--- config.mk ---
export PLATFORM = asap7
export DESIGN_NAME = rtc_read_sequencer
export DESIGN_NICKNAME = d
export VERILOG_FILES = /design/src/rtl/rtc_seq_pkg.sv /design/src/rtl/rtc_seq_timer.sv /design/src/rtl/rtc_read_sequencer.sv
export SDC_FILE = /design/constraint.sdc
export NUM_CORES = 1
export LEC_CHECK = 0
export ABC_AREA = 1
export BUFFER_PORTS_ARGS = -buffer_cell BUFx2_ASAP7_75t_R
export CAP_MARGIN = 15
export CORE_AREA = 1 1 6.7 6.9
export CORNER = BC
export CTS_BUF_LIST = BUFx8_ASAP7_75t_R
export CTS_CLUSTER_SIZE = 40
export DETAILED_ROUTE_END_ITERATION = 10
export DIE_AREA = 0 0 7.7 7.9
export GPL_TIMING_DRIVEN = 0
export PLACE_DENSITY = 0.68
export SYNTH_ARGS = -nofsm -noshare
export SYNTH_HDL_FRONTEND = slang
export SYNTH_SLANG_ARGS = --single-unit
--- constraint.sdc ---
# times in ps, capacitances in fF
create_clock -name clk_i -period 218 [get_ports clk_i]
set_clock_uncertainty 20 [all_clocks]
set_input_delay 32.7 -clock clk_i [delete_from_list [all_inputs] [get_ports clk_i]]
set_output_delay 32.7 -clock clk_i [all_outputs]
set_load 2 [all_outputs]
--- src/rtl/rtc_seq_pkg.sv ---
// Shared types and constants for the RTC read-address sequencer.
package rtc_seq_pkg;

  // Sweep sequencer states.
  typedef enum logic [1:0] {
    StIdle,
    StIssue,
    StGap,
    StDone
  } rtc_seq_state_e;

  // First time-keeping register and number of registers in one time/date sweep.
  localparam logic [7:0]  RTC_BASE_ADDR     = 8'h21;
  localparam int unsigned RTC_NUM_TIME_REGS = 6;

  // Width of a register index: max(1, clog2(n)).
  function automatic int unsigned idx_width(input int unsigned n);
    int unsigned w;
    w = 1;
    if (n > 1) begin
      w = unsigned'($clog2(n));
    end
    return w;
  endfunction

endpackage

--- src/rtl/rtc_seq_timer.sv ---
// Bus-acknowledge wait counter for the RTC read sequencer.
// Compiled only when RTC_SEQ_TIMEOUT_EN is defined; the default build has no timeout logic.
`ifdef RTC_SEQ_TIMEOUT_EN
module rtc_seq_timer #(
  parameter int unsigned Limit = 255
) (
  input  logic clk_i,
  input  logic reset_i,
  input  logic clear_i,
  input  logic en_i,
  output logic expired_o
);

  // The count only needs to reach Limit-1: expired_o flags the cycle that would be the Limit-th.
  localparam int unsigned CntW = (Limit < 2) ? 1 : $clog2(Limit);
  localparam logic [CntW-1:0] LastCnt = CntW'(Limit - 1);

  logic [CntW-1:0] cnt_q;

  // Count waiting cycles; hold at the limit so the counter can never wrap.
  always_ff @(posedge clk_i) begin
    if (reset_i || clear_i) begin
      cnt_q <= '0;
    end else if (en_i && !expired_o) begin
      cnt_q <= cnt_q + 1'b1;
    end
  end

  // High during the cycle that completes Limit waiting cycles.
  assign expired_o = (cnt_q == LastCnt);

endmodule
`endif

--- src/rtl/rtc_read_sequencer.sv ---
// RTC read-address sequencer: on start, walks NUM_REGS register addresses from BASE_ADDR with a
// req/ack handshake per register and returns each read byte tagged with its index.
// Optional: define RTC_SEQ_TIMEOUT_EN to abort a sweep when bus_ack does not arrive within
// TIMEOUT_CYC request cycles (err pulse); otherwise the sequencer waits indefinitely.
module rtc_read_sequencer
  import rtc_seq_pkg::*;
#(
  parameter int unsigned ADDR_W      = 8,
  parameter int unsigned DATA_W      = 8,
  parameter logic [ADDR_W-1:0] BASE_ADDR = ADDR_W'(RTC_BASE_ADDR),
  parameter int unsigned NUM_REGS    = RTC_NUM_TIME_REGS,
  parameter int unsigned TIMEOUT_CYC = 255,
  localparam int unsigned IDX_W      = idx_width(NUM_REGS)
) (
  input  logic              clk_i,
  input  logic              reset_i,
  input  logic              start_i,
  input  logic              cont_mode_i,
  input  logic              bus_ack_i,
  input  logic [DATA_W-1:0] bus_rdata_i,
  output logic              bus_req_o,
  output logic [ADDR_W-1:0] bus_addr_o,
  output logic              rd_valid_o,
  output logic [DATA_W-1:0] rd_data_o,
  output logic [IDX_W-1:0]  rd_idx_o,
  output logic              busy_o,
  output logic              done_o,
  output logic              err_o
);

  localparam logic [IDX_W-1:0] LastIdx = IDX_W'(NUM_REGS - 1);

  rtc_seq_state_e    state_q, state_d;
  logic [IDX_W-1:0]  idx_q, idx_d;
  logic              rd_valid_q, rd_valid_d;
  logic [DATA_W-1:0] rd_data_q, rd_data_d;
  logic [IDX_W-1:0]  rd_idx_q, rd_idx_d;

  logic last_idx;
  logic timeout_hit;

  assign last_idx = (idx_q == LastIdx);

`ifdef RTC_SEQ_TIMEOUT_EN
  logic wait_expired;
  logic err_q;

  // The counter is held clear outside ISSUE, so every ISSUE entry starts from zero.
  rtc_seq_timer #(
    .Limit(TIMEOUT_CYC)
  ) u_timer (
    .clk_i    (clk_i),
    .reset_i  (reset_i),
    .clear_i  (state_q != StIssue),
    .en_i     ((state_q == StIssue) && !bus_ack_i),
    .expired_o(wait_expired)
  );

  // An ack arriving in the limit cycle still completes normally.
  assign timeout_hit = (state_q == StIssue) && !bus_ack_i && wait_expired;

  // One-cycle err pulse following the aborting edge.
  always_ff @(posedge clk_i) begin
    if (reset_i) begin
      err_q <= 1'b0;
    end else begin
      err_q <= timeout_hit;
    end
  end

  assign err_o = err_q;
`else
  logic unused_timeout_cfg;

  assign timeout_hit        = 1'b0;
  assign err_o              = 1'b0;
  assign unused_timeout_cfg = ^TIMEOUT_CYC;
`endif

  // Next-state, index and read-capture logic.
  always_comb begin
    state_d    = state_q;
    idx_d      = idx_q;
    rd_valid_d = 1'b0;
    rd_data_d  = rd_data_q;
    rd_idx_d   = rd_idx_q;

    case (state_q)
      StIdle: begin
        if (start_i) begin
          idx_d   = '0;
          state_d = StIssue;
        end
      end

      StIssue: begin
        if (bus_ack_i) begin
          rd_valid_d = 1'b1;
          rd_data_d  = bus_rdata_i;
          rd_idx_d   = idx_q;
          if (last_idx) begin
            state_d = StDone;
          end else begin
            idx_d   = idx_q + 1'b1;
            state_d = StGap;
          end
        end else if (timeout_hit) begin
          // Abort the sweep; continuous mode deliberately does not restart after an error.
          idx_d   = '0;
          state_d = StIdle;
        end
      end

      // Guarantees a low bus_req cycle between consecutive requests.
      StGap: begin
        state_d = StIssue;
      end

      StDone: begin
        idx_d = '0;
        if (cont_mode_i) begin
          state_d = StIssue;
        end else begin
          state_d = StIdle;
        end
      end

      default: begin
        idx_d   = '0;
        state_d = StIdle;
      end
    endcase
  end

  // State, index and read-result registers; reset aborts any sweep on the same edge.
  always_ff @(posedge clk_i) begin
    if (reset_i) begin
      state_q    <= StIdle;
      idx_q      <= '0;
      rd_valid_q <= 1'b0;
      rd_data_q  <= '0;
      rd_idx_q   <= '0;
    end else begin
      state_q    <= state_d;
      idx_q      <= idx_d;
      rd_valid_q <= rd_valid_d;
      rd_data_q  <= rd_data_d;
      rd_idx_q   <= rd_idx_d;
    end
  end

  // Bus and status outputs decode directly from registered state, so they are glitch-free and
  // bus_addr stays stable for the whole request; the address wraps modulo 2^ADDR_W.
  assign bus_req_o  = (state_q == StIssue);
  assign bus_addr_o = bus_req_o ? (BASE_ADDR + ADDR_W'(idx_q)) : '0;
  assign busy_o     = (state_q != StIdle);
  assign done_o     = (state_q == StDone);
  assign rd_valid_o = rd_valid_q;
  assign rd_data_o  = rd_data_q;
  assign rd_idx_o   = rd_idx_q;

endmodule
Yosys cells after proc, flatten, opt, wreduce, memory -nomap -nowiden
Index checks and enable logic that the tools add are counted.
{ "totals": {"output_inout_bits": 24, "register_bits": 17, "wordCells": 33, "inputBits": 13} }
{ "op_classes": {"n_addsub": 2, "mux": 11, "n_bitwise": 1, "n_reduce_logical": 7, "n_eq_ne": 7} }
{ "ops": {"columns": ["op", "n"], "rows": [
  ["3-bit two-way mux", 3],
  ["3-bit one-hot mux with 3 select lines", 1],
  ["2-bit one-hot mux with 4 select lines", 1],
  ["6-bit by 3-bit adder with 7-bit output, first input constant", 1],
  ["7-bit two-way mux", 1],
  ["2-bit != test, second input constant", 3],
  ["2-bit == test, second input constant", 2],
  ["2-bit two-way mux", 2],
  ["2-bit AND reduction", 2],
  ["4-bit AND reduction", 1],
  ["3-bit by 1-bit adder with 3-bit output, second input constant", 1],
  ["3-bit == test, second input constant", 1],
  ["1-bit two-way mux", 3],
  ["3-bit nonzero test", 1],
  ["2-bit by 1-bit == test with 1-bit output, second input constant", 1],
  ["2-bit zero test", 1],
  ["2-bit nonzero test", 1],
  ["2-bit OR reduction", 1],
  ["1-bit NOT", 1]
]} }

Logic depth before layout (Yosys ltp)
Gate-level depths: netlist of run 1.
{ "logic_depth": {"depth_word": 4, "mapped_depth": 7, "ltp_nobuf": 6} }

Least setup slack after synthesis of run 1
No wires, ideal clock.
{ "synth_path": {"path_type": "register to register", "startpoint": "reg state_q[0]", "endpoint": "reg rd_idx_q[2], in the netlist rd_idx_o[2]", "setup_slack_ps": 48.3, "t_required_ps": 182.9, "synth_period_minus_slack_ps": 169.7, "stages_incl_launch_ff": 8, "setup_time_ps": 15.1, "t_arrival_ps": 134.6, "n_path_buf": 2, "path_cell_list": "DFFHQNx1 -> BUFx6f -> INVx2 -> NAND2x2 -> NOR2x2 -> BUFx3 -> OA21x2 -> OA21x2"} }
{ "synth_via": {"elab_chain_len": 2} }
{ "synth_lines": {"columns": ["element", "line", "rtl"], "rows": [
  ["from (decl)", "rtc_read_sequencer.sv:33", "rtc_seq_state_e state_q, state_d;"],
  ["from (signal assigned)", "rtc_read_sequencer.sv:138", "state_q <= StIdle;"],
  ["from (signal assigned)", "rtc_read_sequencer.sv:144", "state_q <= state_d;"],
  ["2-bit by 1-bit == test with 1-bit output", "rtc_read_sequencer.sv:88", "case (state_q)"],
  ["2-bit AND reduction (no source line)", null, null],
  ["to (signal assigned)", "rtc_read_sequencer.sv:148", "rd_idx_q <= rd_idx_d;"],
  ["to (decl)", "rtc_read_sequencer.sv:37", "logic [IDX_W-1:0] rd_idx_q, rd_idx_d;"]
]} }
Every way passes these cells.
A chain may end at the register's enable or synchronous reset.

Worst setup path after layout of run 1
{ "layout_path": {"startpoint": "reg idx_q[1]", "endpoint": "out bus_addr_o[1]"} }
{ "layout_via": {"elab_chain_len": 2} }
{ "layout_lines": {"columns": ["element", "line", "rtl"], "rows": [
  ["from (decl)", "rtc_read_sequencer.sv:34", "logic [IDX_W-1:0] idx_q, idx_d;"],
  ["from (signal assigned)", "rtc_read_sequencer.sv:145", "idx_q <= idx_d;"],
  ["6-bit by 3-bit adder with 7-bit output", "rtc_read_sequencer.sv:155", "assign bus_addr_o = bus_req_o ? (BASE_ADDR + ADDR_W'(idx_q)) : '0;"],
  ["7-bit two-way mux", "rtc_read_sequencer.sv:155", null],
  ["to (decl)", "rtc_read_sequencer.sv:22", "output logic [ADDR_W-1:0] bus_addr_o,"]
]} }
Every way passes these cells.

==> flow_summary.toml, run 1 <==
[power_and_ir_drop]
power_density_nw_per_um2 = 17800
power_frac_seq_pct = 40.3
clkPwrFrac_pct = 29.9
pwr-share-comb_pct = 29.8
intPower_mw = 0.244
p_sw_share_pct = 27.7
p_sw_mw = 0.0933
power_leakage_nw = 12.2
ir_worst_vdd_v = 0.00879

[critical_path]
critical_path_arrival_ps = 157
crit_fanout = 3
rr_worst_depth = 9
path_class = "flop to output pin"
path_cells = "INVx1 -> NOR2x1 -> OA21x2 -> BUFx2"
cp.buffers_inverters = 2
cp-start-kind = "flop"
cpPeakStageDelay_ps = 44
path_delay_family = "flip-flops"
critPathLaunch = "idx_q[1]"
rr_endpoint = "idx_q[0]"
end_kind = "output pin"
crit_required_ps = 165
cp_slowest_cell = "DFFHQNx1"
r2r_start = "state_q[1]"
r2r_slack_ps = 30

[hold_path]
hold_path_depth = 3
hp-class = "input port to flop"
hp-start = "reset_i"
min_to = "state_q[0]"

[timing]
max_freq_mhz = 4760
setup-tns-final_ps = 0
min_period_ps = 210
drv_slew = 0
worst_pin_slew_ps = 50.5
finalCritPeriodShare_pct = 96.3
fin_hold_ws_ps = 2.97
hold_viol_final = 0
finalSetupViolCount = 0
rsz0062_at_grt = "no"
relSlewSlack_pct = 84.2

[detailed_routing]
drc = 0
detail_route.first_pass.iterations = 2
ant_nets = 0
vias = 1002
wl_per_cell_um = 1.18
dr_wl_m3_um = 110
m2Wirelength_um = 86
drtIter0Drc = 1
totalWireLength_um = 239
dr_wl_m4_um = 18
viasPerCell = 4.96

[clocking]
clockBufferDepth = 2
clkTransAtPathRegs_ps = 10
clock-sinks = 17
numCtsBuffers = 3
ctsResizeCount = 0
clk_latency_ps = 33
cts_root_buffer = "BUFx8"
htreeDepth = 1
cts_tree = "built"

[grt]
grt_start_max_net_pins = 11
grt_pass1_vias = 1021
grt_overflow = 0
grt_pass1_wl_um = 395
track_usage_pct = 4.98

[layout]
nFillCells = 167
antenna_cells = 0
final-seq-area_um2 = 4.96
multi_input_area_um2 = 6.60
final_cells = 202
drive_gt1_share_pct = 56.3
final_nets = 174
syn_to_final_growth_pct = 37.5

[synth]
async_reset_ff_share_pct = 0
synth_cell_types = 24
ys_seq_elements = 17
yosys_warnings = 1
synthFlopType = "DFFHQNx1"
synth-seq-area-share_pct = 35.9
syn_inst = 109
synth_area_um2 = 13.8
avgSynthCellArea_um2 = 0.127

[run_status]
status = "finished clean"

[floorplan]
die_x_um = 7.70
die_h_um = 7.90
core_area_um2 = 32.1
dieArea_um2 = 60.8
io_pins = 37
initial_utilization_pct = 42.9
num_rows = 21

[placement]
place_congestion = 0.476
dp_hpwl_um = 194
dp.cells = 185
port_buffers = 31

[flow_run]
maxCapViolCount = 0
-- stage by stage --
stage	worst slack, ps	util, %	instance area, um2	power (mW)
floorplan	48.3	-	13.9	0.209
global placement	35.9	54.1	17.4	0.231
detailed placement	34.9	54.1	17.4	0.232
CTS	5.36	58.5	18.8	0.336
global route	2.77	59.0	19.0	0.346
finish	7.96	59.0	19.0	0.337
-- flip-flops by register name, indices dropped and copies added, names as in the netlist --
signal,cells
idx_q,3
state_q,2
rd_data_o,8
rd_valid_o,1
rd_idx_o,3
-- worst min-delay path, stage by stage --
cell and delay [ps]:
BUFx2 10, BUFx2 17, AOI21x1 7
-- logic make-up after synthesis --
family | synth area share, %
buffers and inverters | 15.9
AOI/OAI and AO/OA | 24.6
and+or+nand+nor | 23.3
DFF | 35.9
other | 0.317
-- layout by cell type, fill, tap and decap left out, types with 4 or more instances in the layout --
| cell | instances |
|---|---|
| TIELOx1 | 4 |
| BUFx3 | 4 |
| NOR2x1 | 8 |
| OAI21x1 | 5 |
| OA21x2 | 21 |
| AOI21x1 | 4 |
| DFFHQNx1 | 17 |
| INVx1 | 20 |
| NAND3x1 | 4 |
| BUFx2 | 48 |
-- power by group through the flow --
stage               clock network (mW)  logic [mW]  registers, mW
global route                     0.105       0.105          0.136
finish                           0.101       0.100          0.136
detailed placement                   0      0.0926          0.139
global placement                     0      0.0918          0.139
CTS                              0.102      0.0981          0.136
floorplan                            0      0.0708          0.139
-- routing by layer --
metal	track usage, %	share of wire (%)
M3	10.3	46
M2	8.98	36
M4	2.19	7.5
M5	2.96	9.6
M6	0	0
M7	0	0
-- Yosys cell counts, types with 2 or more instances --
cell      count  area (um2)
OA21x2       21        2.14
NAND2x1       2       0.175
NOR2x1        8       0.700
DFFHQNx1     17        4.96
AOI21x1       4       0.467
NAND2x2       2       0.292
INVx1        19       0.831
BUFx2         7       0.510
NAND3x1       4       0.642
NOR2x2        3       0.437
OAI21x1       5       0.583
NOR3x1        2       0.321
INVx3         2       0.146
AND3x1        3       0.262
-- timing repair --
action / in CTS / in global routing
endpoints found under the setup margin: 1 / 1
setup buffers: 1 / 2
pin swaps: 0 / 0
hold buffers: 10 / 0
hold endpoints to repair: 14 / 0
-- worst max path at each step --
| stage | endpoint | slack [ps] | cells after the start |
|---|---|---|---|
| finish | bus_addr_o[1] | 8 | 4 |
| CTS | bus_addr_o[2] | 5 | 6 |
| global placement | bus_addr_o[2] | 36 | 6 |
| floorplan | rd_idx_o[2] | 48 | 7 |
| global route | bus_addr_o[1] | 3 | 4 |
| detailed placement | bus_addr_o[2] | 35 | 6 |
-- final cells by class --
cell class | count | area share [%]
multi-input cells | 58 | 34.8
flip-flops and latches | 17 | 26.1
repair buffers | 44 | 17.1
well taps | 42 | 6.46
inverters | 23 | 6.23
plain buffers | 10 | 5.30
clock buffers | 3 | 2.77
tie cells | 4 | 0.922
clock inverters | 1 | 0.231
(Power assumes the default switching activity.)
==> run 2: changes to the inputs <==
- PLACE_DENSITY: 0.68 -> 0.73
- SYNTH_HIERARCHICAL: unset -> 1
- SYNTH_MINIMUM_KEEP_SIZE: unset -> 0
==> flow_summary.toml, run 2 <==
[run_status]
status = "finished clean"

[critical_path]
critical_path_arrival_ps = 157
path_class = "flop to output pin"
end_kind = "output pin"
crit_required_ps = 165
cp-start-kind = "flop"
r2r_slack_ps = 42
crit_fanout = 7

[floorplan]
dieArea_um2 = 60.8
num_rows = 21
die_x_um = 7.70
die_h_um = 7.90
core_area_um2 = 32.1
initial_utilization_pct = 42.9
io_pins = 37

[power_and_ir_drop]
clkPwrFrac_pct = 30.7
ir_worst_vdd_v = 0.0100
power_frac_seq_pct = 40.0
pwr-share-comb_pct = 29.3
p_sw_share_pct = 28.3
power_density_nw_per_um2 = 17900
intPower_mw = 0.243
p_sw_mw = 0.0957
power_leakage_nw = 12.2

[synth]
ys_seq_elements = 17
synthTopCellsByCount = "21 x OA21x2, 19 x INVx1, 17 x DFFHQNx1"
synth_area_um2 = 13.8
avgSynthCellArea_um2 = 0.127
yosys_warnings = 32
synth.most_common_cell = "OA21x2"
synthFlopType = "DFFHQNx1"
synth-seq-area-share_pct = 35.9
async_reset_ff_share_pct = 0
syn_inst = 109
synthTopCellsByArea = "DFFHQNx1 36%, OA21x2 16%, INVx1 6.0%, NOR2x1 5.1%, NAND3x1 4.7%"
synth_cell_types = 24
yosysTopAreaCellShare_pct = 35.9
yosysTopAreaCell = "DFFHQNx1"

[clocking]
clock-sinks = 17
clockBufferDepth = 2
numCtsBuffers = 3
htreeDepth = 1
cts_root_buffer = "BUFx8"
clk_latency_ps = 33
ctsResizeCount = 0
clkTransAtPathRegs_ps = 11
cts_tree = "built"

[detailed_routing]
totalWireLength_um = 241
ant_nets = 0
wl_per_cell_um = 1.20
drtIter0Drc = 17
drc = 0
viasPerCell = 5.04
vias = 1014
dr_wl_m3_um = 115
dr_wl_m4_um = 14
m2Wirelength_um = 90
detail_route.first_pass.iterations = 2

[flow_run]
maxCapViolCount = 0

[layout]
nFillCells = 176
syn_to_final_growth_pct = 37.0
antenna_cells = 0
layout_commonest_cell = "BUFx2"
layout_common_cells = "48 x BUFx2, 21 x OA21x2, 19 x INVx1, 17 x DFFHQNx1, 8 x NOR2x1"
final_nets = 173
largest_reg_flops = 8
drive_gt1_share_pct = 56.6
utilization_pct = 58.8

[placement]
place_congestion = 0.478
port_buffers = 31
dp_hpwl_um = 195

[timing]
worst_pin_slew_ps = 50.7
max_freq_mhz = 4760
finalSetupViolCount = 0
hold_viol_final = 0
drv_slew = 0
relSlewSlack_pct = 84.2
rsz0062_at_grt = "no"
finalCritPeriodShare_pct = 96.4
min_period_ps = 210
setup-tns-final_ps = 0

[grt]
track_usage_pct = 5.38
grt_pass1_vias = 1073
grt_pass1_wl_um = 420
grt_start_max_net_pins = 11
grt_overflow = 0

[hold_path]
hp-class = "input port to flop"
==> run 2: area by class of cell <==
type | instances | area, um2 | share of cell area [%]
Multi-Input combinational cell | 58 | 6.60 | 35.0
Sequential cell | 17 | 4.96 | 26.2
Timing Repair Buffer | 43 | 3.16 | 16.7
Tap cell | 42 | 1.22 | 6.48
Inverter | 23 | 1.18 | 6.25
Buffer | 10 | 1.01 | 5.32
Clock buffer | 3 | 0.525 | 2.78
Tie cell | 4 | 0.175 | 0.926
Clock inverter | 1 | 0.0583 | 0.309
==> run 2: power by group through the flow <==
stage                     registers (mW)  clock network [mW]  logic (mW)
after floorplan                    0.139                   0      0.0708
after global placement             0.139                   0      0.0917
after detailed placement           0.139                   0      0.0926
after CTS                          0.136               0.104      0.0997
after global routing               0.136               0.107       0.104
final                              0.136               0.104      0.0991
==> run 2: repair_timing <==
action                                  4_1_cts  5_1_grt
setup buffers                                 2        0
endpoints found under the setup margin        1        0
hold buffers                                 10        0
hold endpoints to repair                     14        0
==> run 2: through the flow <==
stage	power [mW]	setup WS [ps]	cells	instance area, um2	hold WS (ps)
after floorplan	0.209	48.3	112	13.9	12.7
after global routing	0.347	2.87	201	18.9	4.18
after global placement	0.231	35.9	185	17.4	26.9
after detailed placement	0.232	33.9	185	17.4	27.0
after CTS	0.340	8.16	201	18.9	2.85
final	0.339	7.85	201	18.9	2.53
==> run 2: per-layer routing <==
| layer | track usage, % | part of all wire, % | vias up |
|---|---|---|---|
| M1 | - | - | 430 |
| M2 | 10.3 | 37 | 516 |
| M3 | 11.0 | 48 | 41 |
| M4 | 1.50 | 5.8 | 27 |
| M5 | 3.54 | 8.7 | 0 |
| M6 | 0 | 0 | 0 |
| M7 | 0 | 0 | - |
==> run 2: logic make-up (layout without fill, tap and decap cells) <==
kind of cell	after synthesis	after routing	synth area share, %
buf+inv	33	80	15.9
compound gates	32	32	24.6
simple gates	26	26	23.3
flops	17	17	35.9
other cells	1	4	0.317
==> run 2: final timing paths <==
check | depth (start not counted) | to | from
max | 6 | bus_addr_o[2] | state_q[1]
min | 3 | state_q[0] | reset_i
max reg2reg | 8 | idx_q[0] | state_q[1]
min reg2reg | 2 | rd_idx_o[0] | rd_idx_o[0]
==> run 2: critical path, stage by stage (launching register included) <==
cell and delay (ps):
DFFHQNx1 43, BUFx12f 18, INVx8 6, NOR2x2 12
OAI21x1 15, NOR2x2 11, BUFx2 16
==> run 3: changes to the inputs <==
==> constraint.sdc (replaced) <==
# times in ps, capacitances in fF
create_clock -name clk_i -period 218 [get_ports clk_i]
set_clock_uncertainty 20 [all_clocks]
set_input_delay 0 -clock clk_i [delete_from_list [all_inputs] [get_ports clk_i]]
set_output_delay 0 -clock clk_i [all_outputs]
set_load 2 [all_outputs]
==> flow_summary.toml, run 3 (synthesis gave the netlist of run 2 again) <==
[power_and_ir_drop]
ir_worst_vdd_v = 0.0100
power_density_nw_per_um2 = 16600
pwr-share-comb_pct = 31.9
clkPwrFrac_pct = 29.6
p_sw_share_pct = 28.4
power_leakage_nw = 13.7
intPower_mw = 0.253
p_sw_mw = 0.100
power_frac_seq_pct = 38.5

[layout]
syn_to_final_growth_pct = 54.2
largest_reg_flops = 8
final_cells = 234
final_nets = 206
layout_common_cells = "83 x BUFx2, 21 x OA21x2, 19 x INVx1, 17 x DFFHQNx1, 8 x NOR2x1"
drive_gt1_share_pct = 64.1
antenna_cells = 0
nFillCells = 169
layout_commonest_cell = "BUFx2"

[timing]
finalSetupViolCount = 0
drv_slew = 0
relSlewSlack_pct = 84.2
rsz0062_at_grt = "no"
finalCritPeriodShare_pct = 86.1
fin_hold_ws_ps = 1.10
worst_pin_slew_ps = 50.6
max_freq_mhz = 5330
hold_viol_final = 0
setup-tns-final_ps = 0
min_period_ps = 188

[detailed_routing]
wl_per_cell_um = 1.21
detail_route.first_pass.iterations = 2
totalWireLength_um = 283
drtIter0Drc = 12
vias = 1173
ant_nets = 0
viasPerCell = 5.01
drc = 0

[critical_path]
crit_required_ps = 198
cp-start-kind = "flop"
path_class = "flop to output pin"
end_kind = "output pin"
critical_path_arrival_ps = 168
crit_fanout = 9
cpPeakStageDelay_ps = 44
path_cells = "BUFx12f -> INVx8 -> NOR2x2 -> OAI21x1 -> NOR2x2 -> BUFx2"
crit_top_cell = "NOR2x2"
cp_slowest_cell = "DFFHQNx1"

[placement]
dp.cells = 185
place_congestion = 0.478
port_buffers = 31
dp_hpwl_um = 195

[clocking]
clkTransAtPathRegs_ps = 10
cts_setup_buffers = 0
clk_latency_ps = 33
clock-sinks = 17
cts_tree = "built"
clockBufferDepth = 2
ctsResizeCount = 0
htreeDepth = 1
cts_root_buffer = "BUFx8"
numCtsBuffers = 3

[floorplan]
io_pins = 37
core_area_um2 = 32.1
initial_utilization_pct = 42.9
die_x_um = 7.70
dieArea_um2 = 60.8
num_rows = 21
die_h_um = 7.90

[grt]
grt_pass1_vias = 1228
grt_overflow = 0
grt_pass1_wl_um = 483
track_usage_pct = 6.26
grt_start_max_net_pins = 11

[hold_path]
hp-class = "input port to flop"

[run_status]
status = "finished clean"

[flow_run]
maxCapViolCount = 0
[run 3: path summary, 6_finish.rpt]
kind | slack [ps] | startpoint | end | cells past startpoint
setup / recovery | 30 | state_q[1] | bus_addr_o[2] | 6
hold / removal | 1 | cont_mode_i | state_q[0] | 6
setup reg to reg | 32 | state_q[0] | rd_data_o[4] | 8
hold reg to reg | 32 | rd_idx_o[0] | rd_idx_o[0] | 2
[run 3: power by group through the flow]
stage,sequential (mW),clock (mW),combinational (mW)
CTS,0.136,0.104,0.112
global route,0.136,0.108,0.118
floorplan,0.139,0,0.0708
detailed placement,0.139,0,0.0926
finish,0.136,0.104,0.113
global placement,0.139,0,0.0917
[run 3: cell type report]
type	count	area, um2	area share [%]
clock inverters	1	0.0583	0.274
multi-input cells	58	6.60	31.0
tie cells	4	0.175	0.822
well taps	42	1.22	5.76
repair buffers	76	5.54	26.0
inverters	23	1.18	5.55
clock buffers	3	0.525	2.47
plain buffers	10	1.01	4.73
flip-flops and latches	17	4.96	23.3
[run 3: metal layers]
layer	up-vias	share of wire (%)	wire length, um	GRT usage, %
M7	-	0	0	0
M1	496	-	-	-
M4	27	6.7	19	1.71
M3	53	51	145	13.9
M6	0	0	0	0
M2	597	34	96	11.2
M5	0	7.8	22	3.68
[run 3: per-stage QoR]
step                cell area (um2)  worst slack, ps  total power [mW]  util [%]
floorplan                      13.9             48.3             0.209         -
global placement               17.4             40.7             0.231      54.1
detailed placement             17.4             39.3             0.232      54.1
CTS                            21.3             30.3             0.352      66.2
global route                   21.3             24.2             0.361      66.2
finish                         21.3             30.3             0.353      66.2
[run 3: what timing repair did]
item                                   in CTS  in global routing
hold buffers                               45                  0
endpoints found under the hold margin      14                  0
setup endpoints to repair                   0                  0
[run 3: critical path: cells and delay by family, from the launching register on]
family,cells,cell delay (ps)
AND/OR/NAND/NOR,2,30
flip-flops,1,44
AO/OA/AOI/OAI,1,18
buffers and inverters,3,41
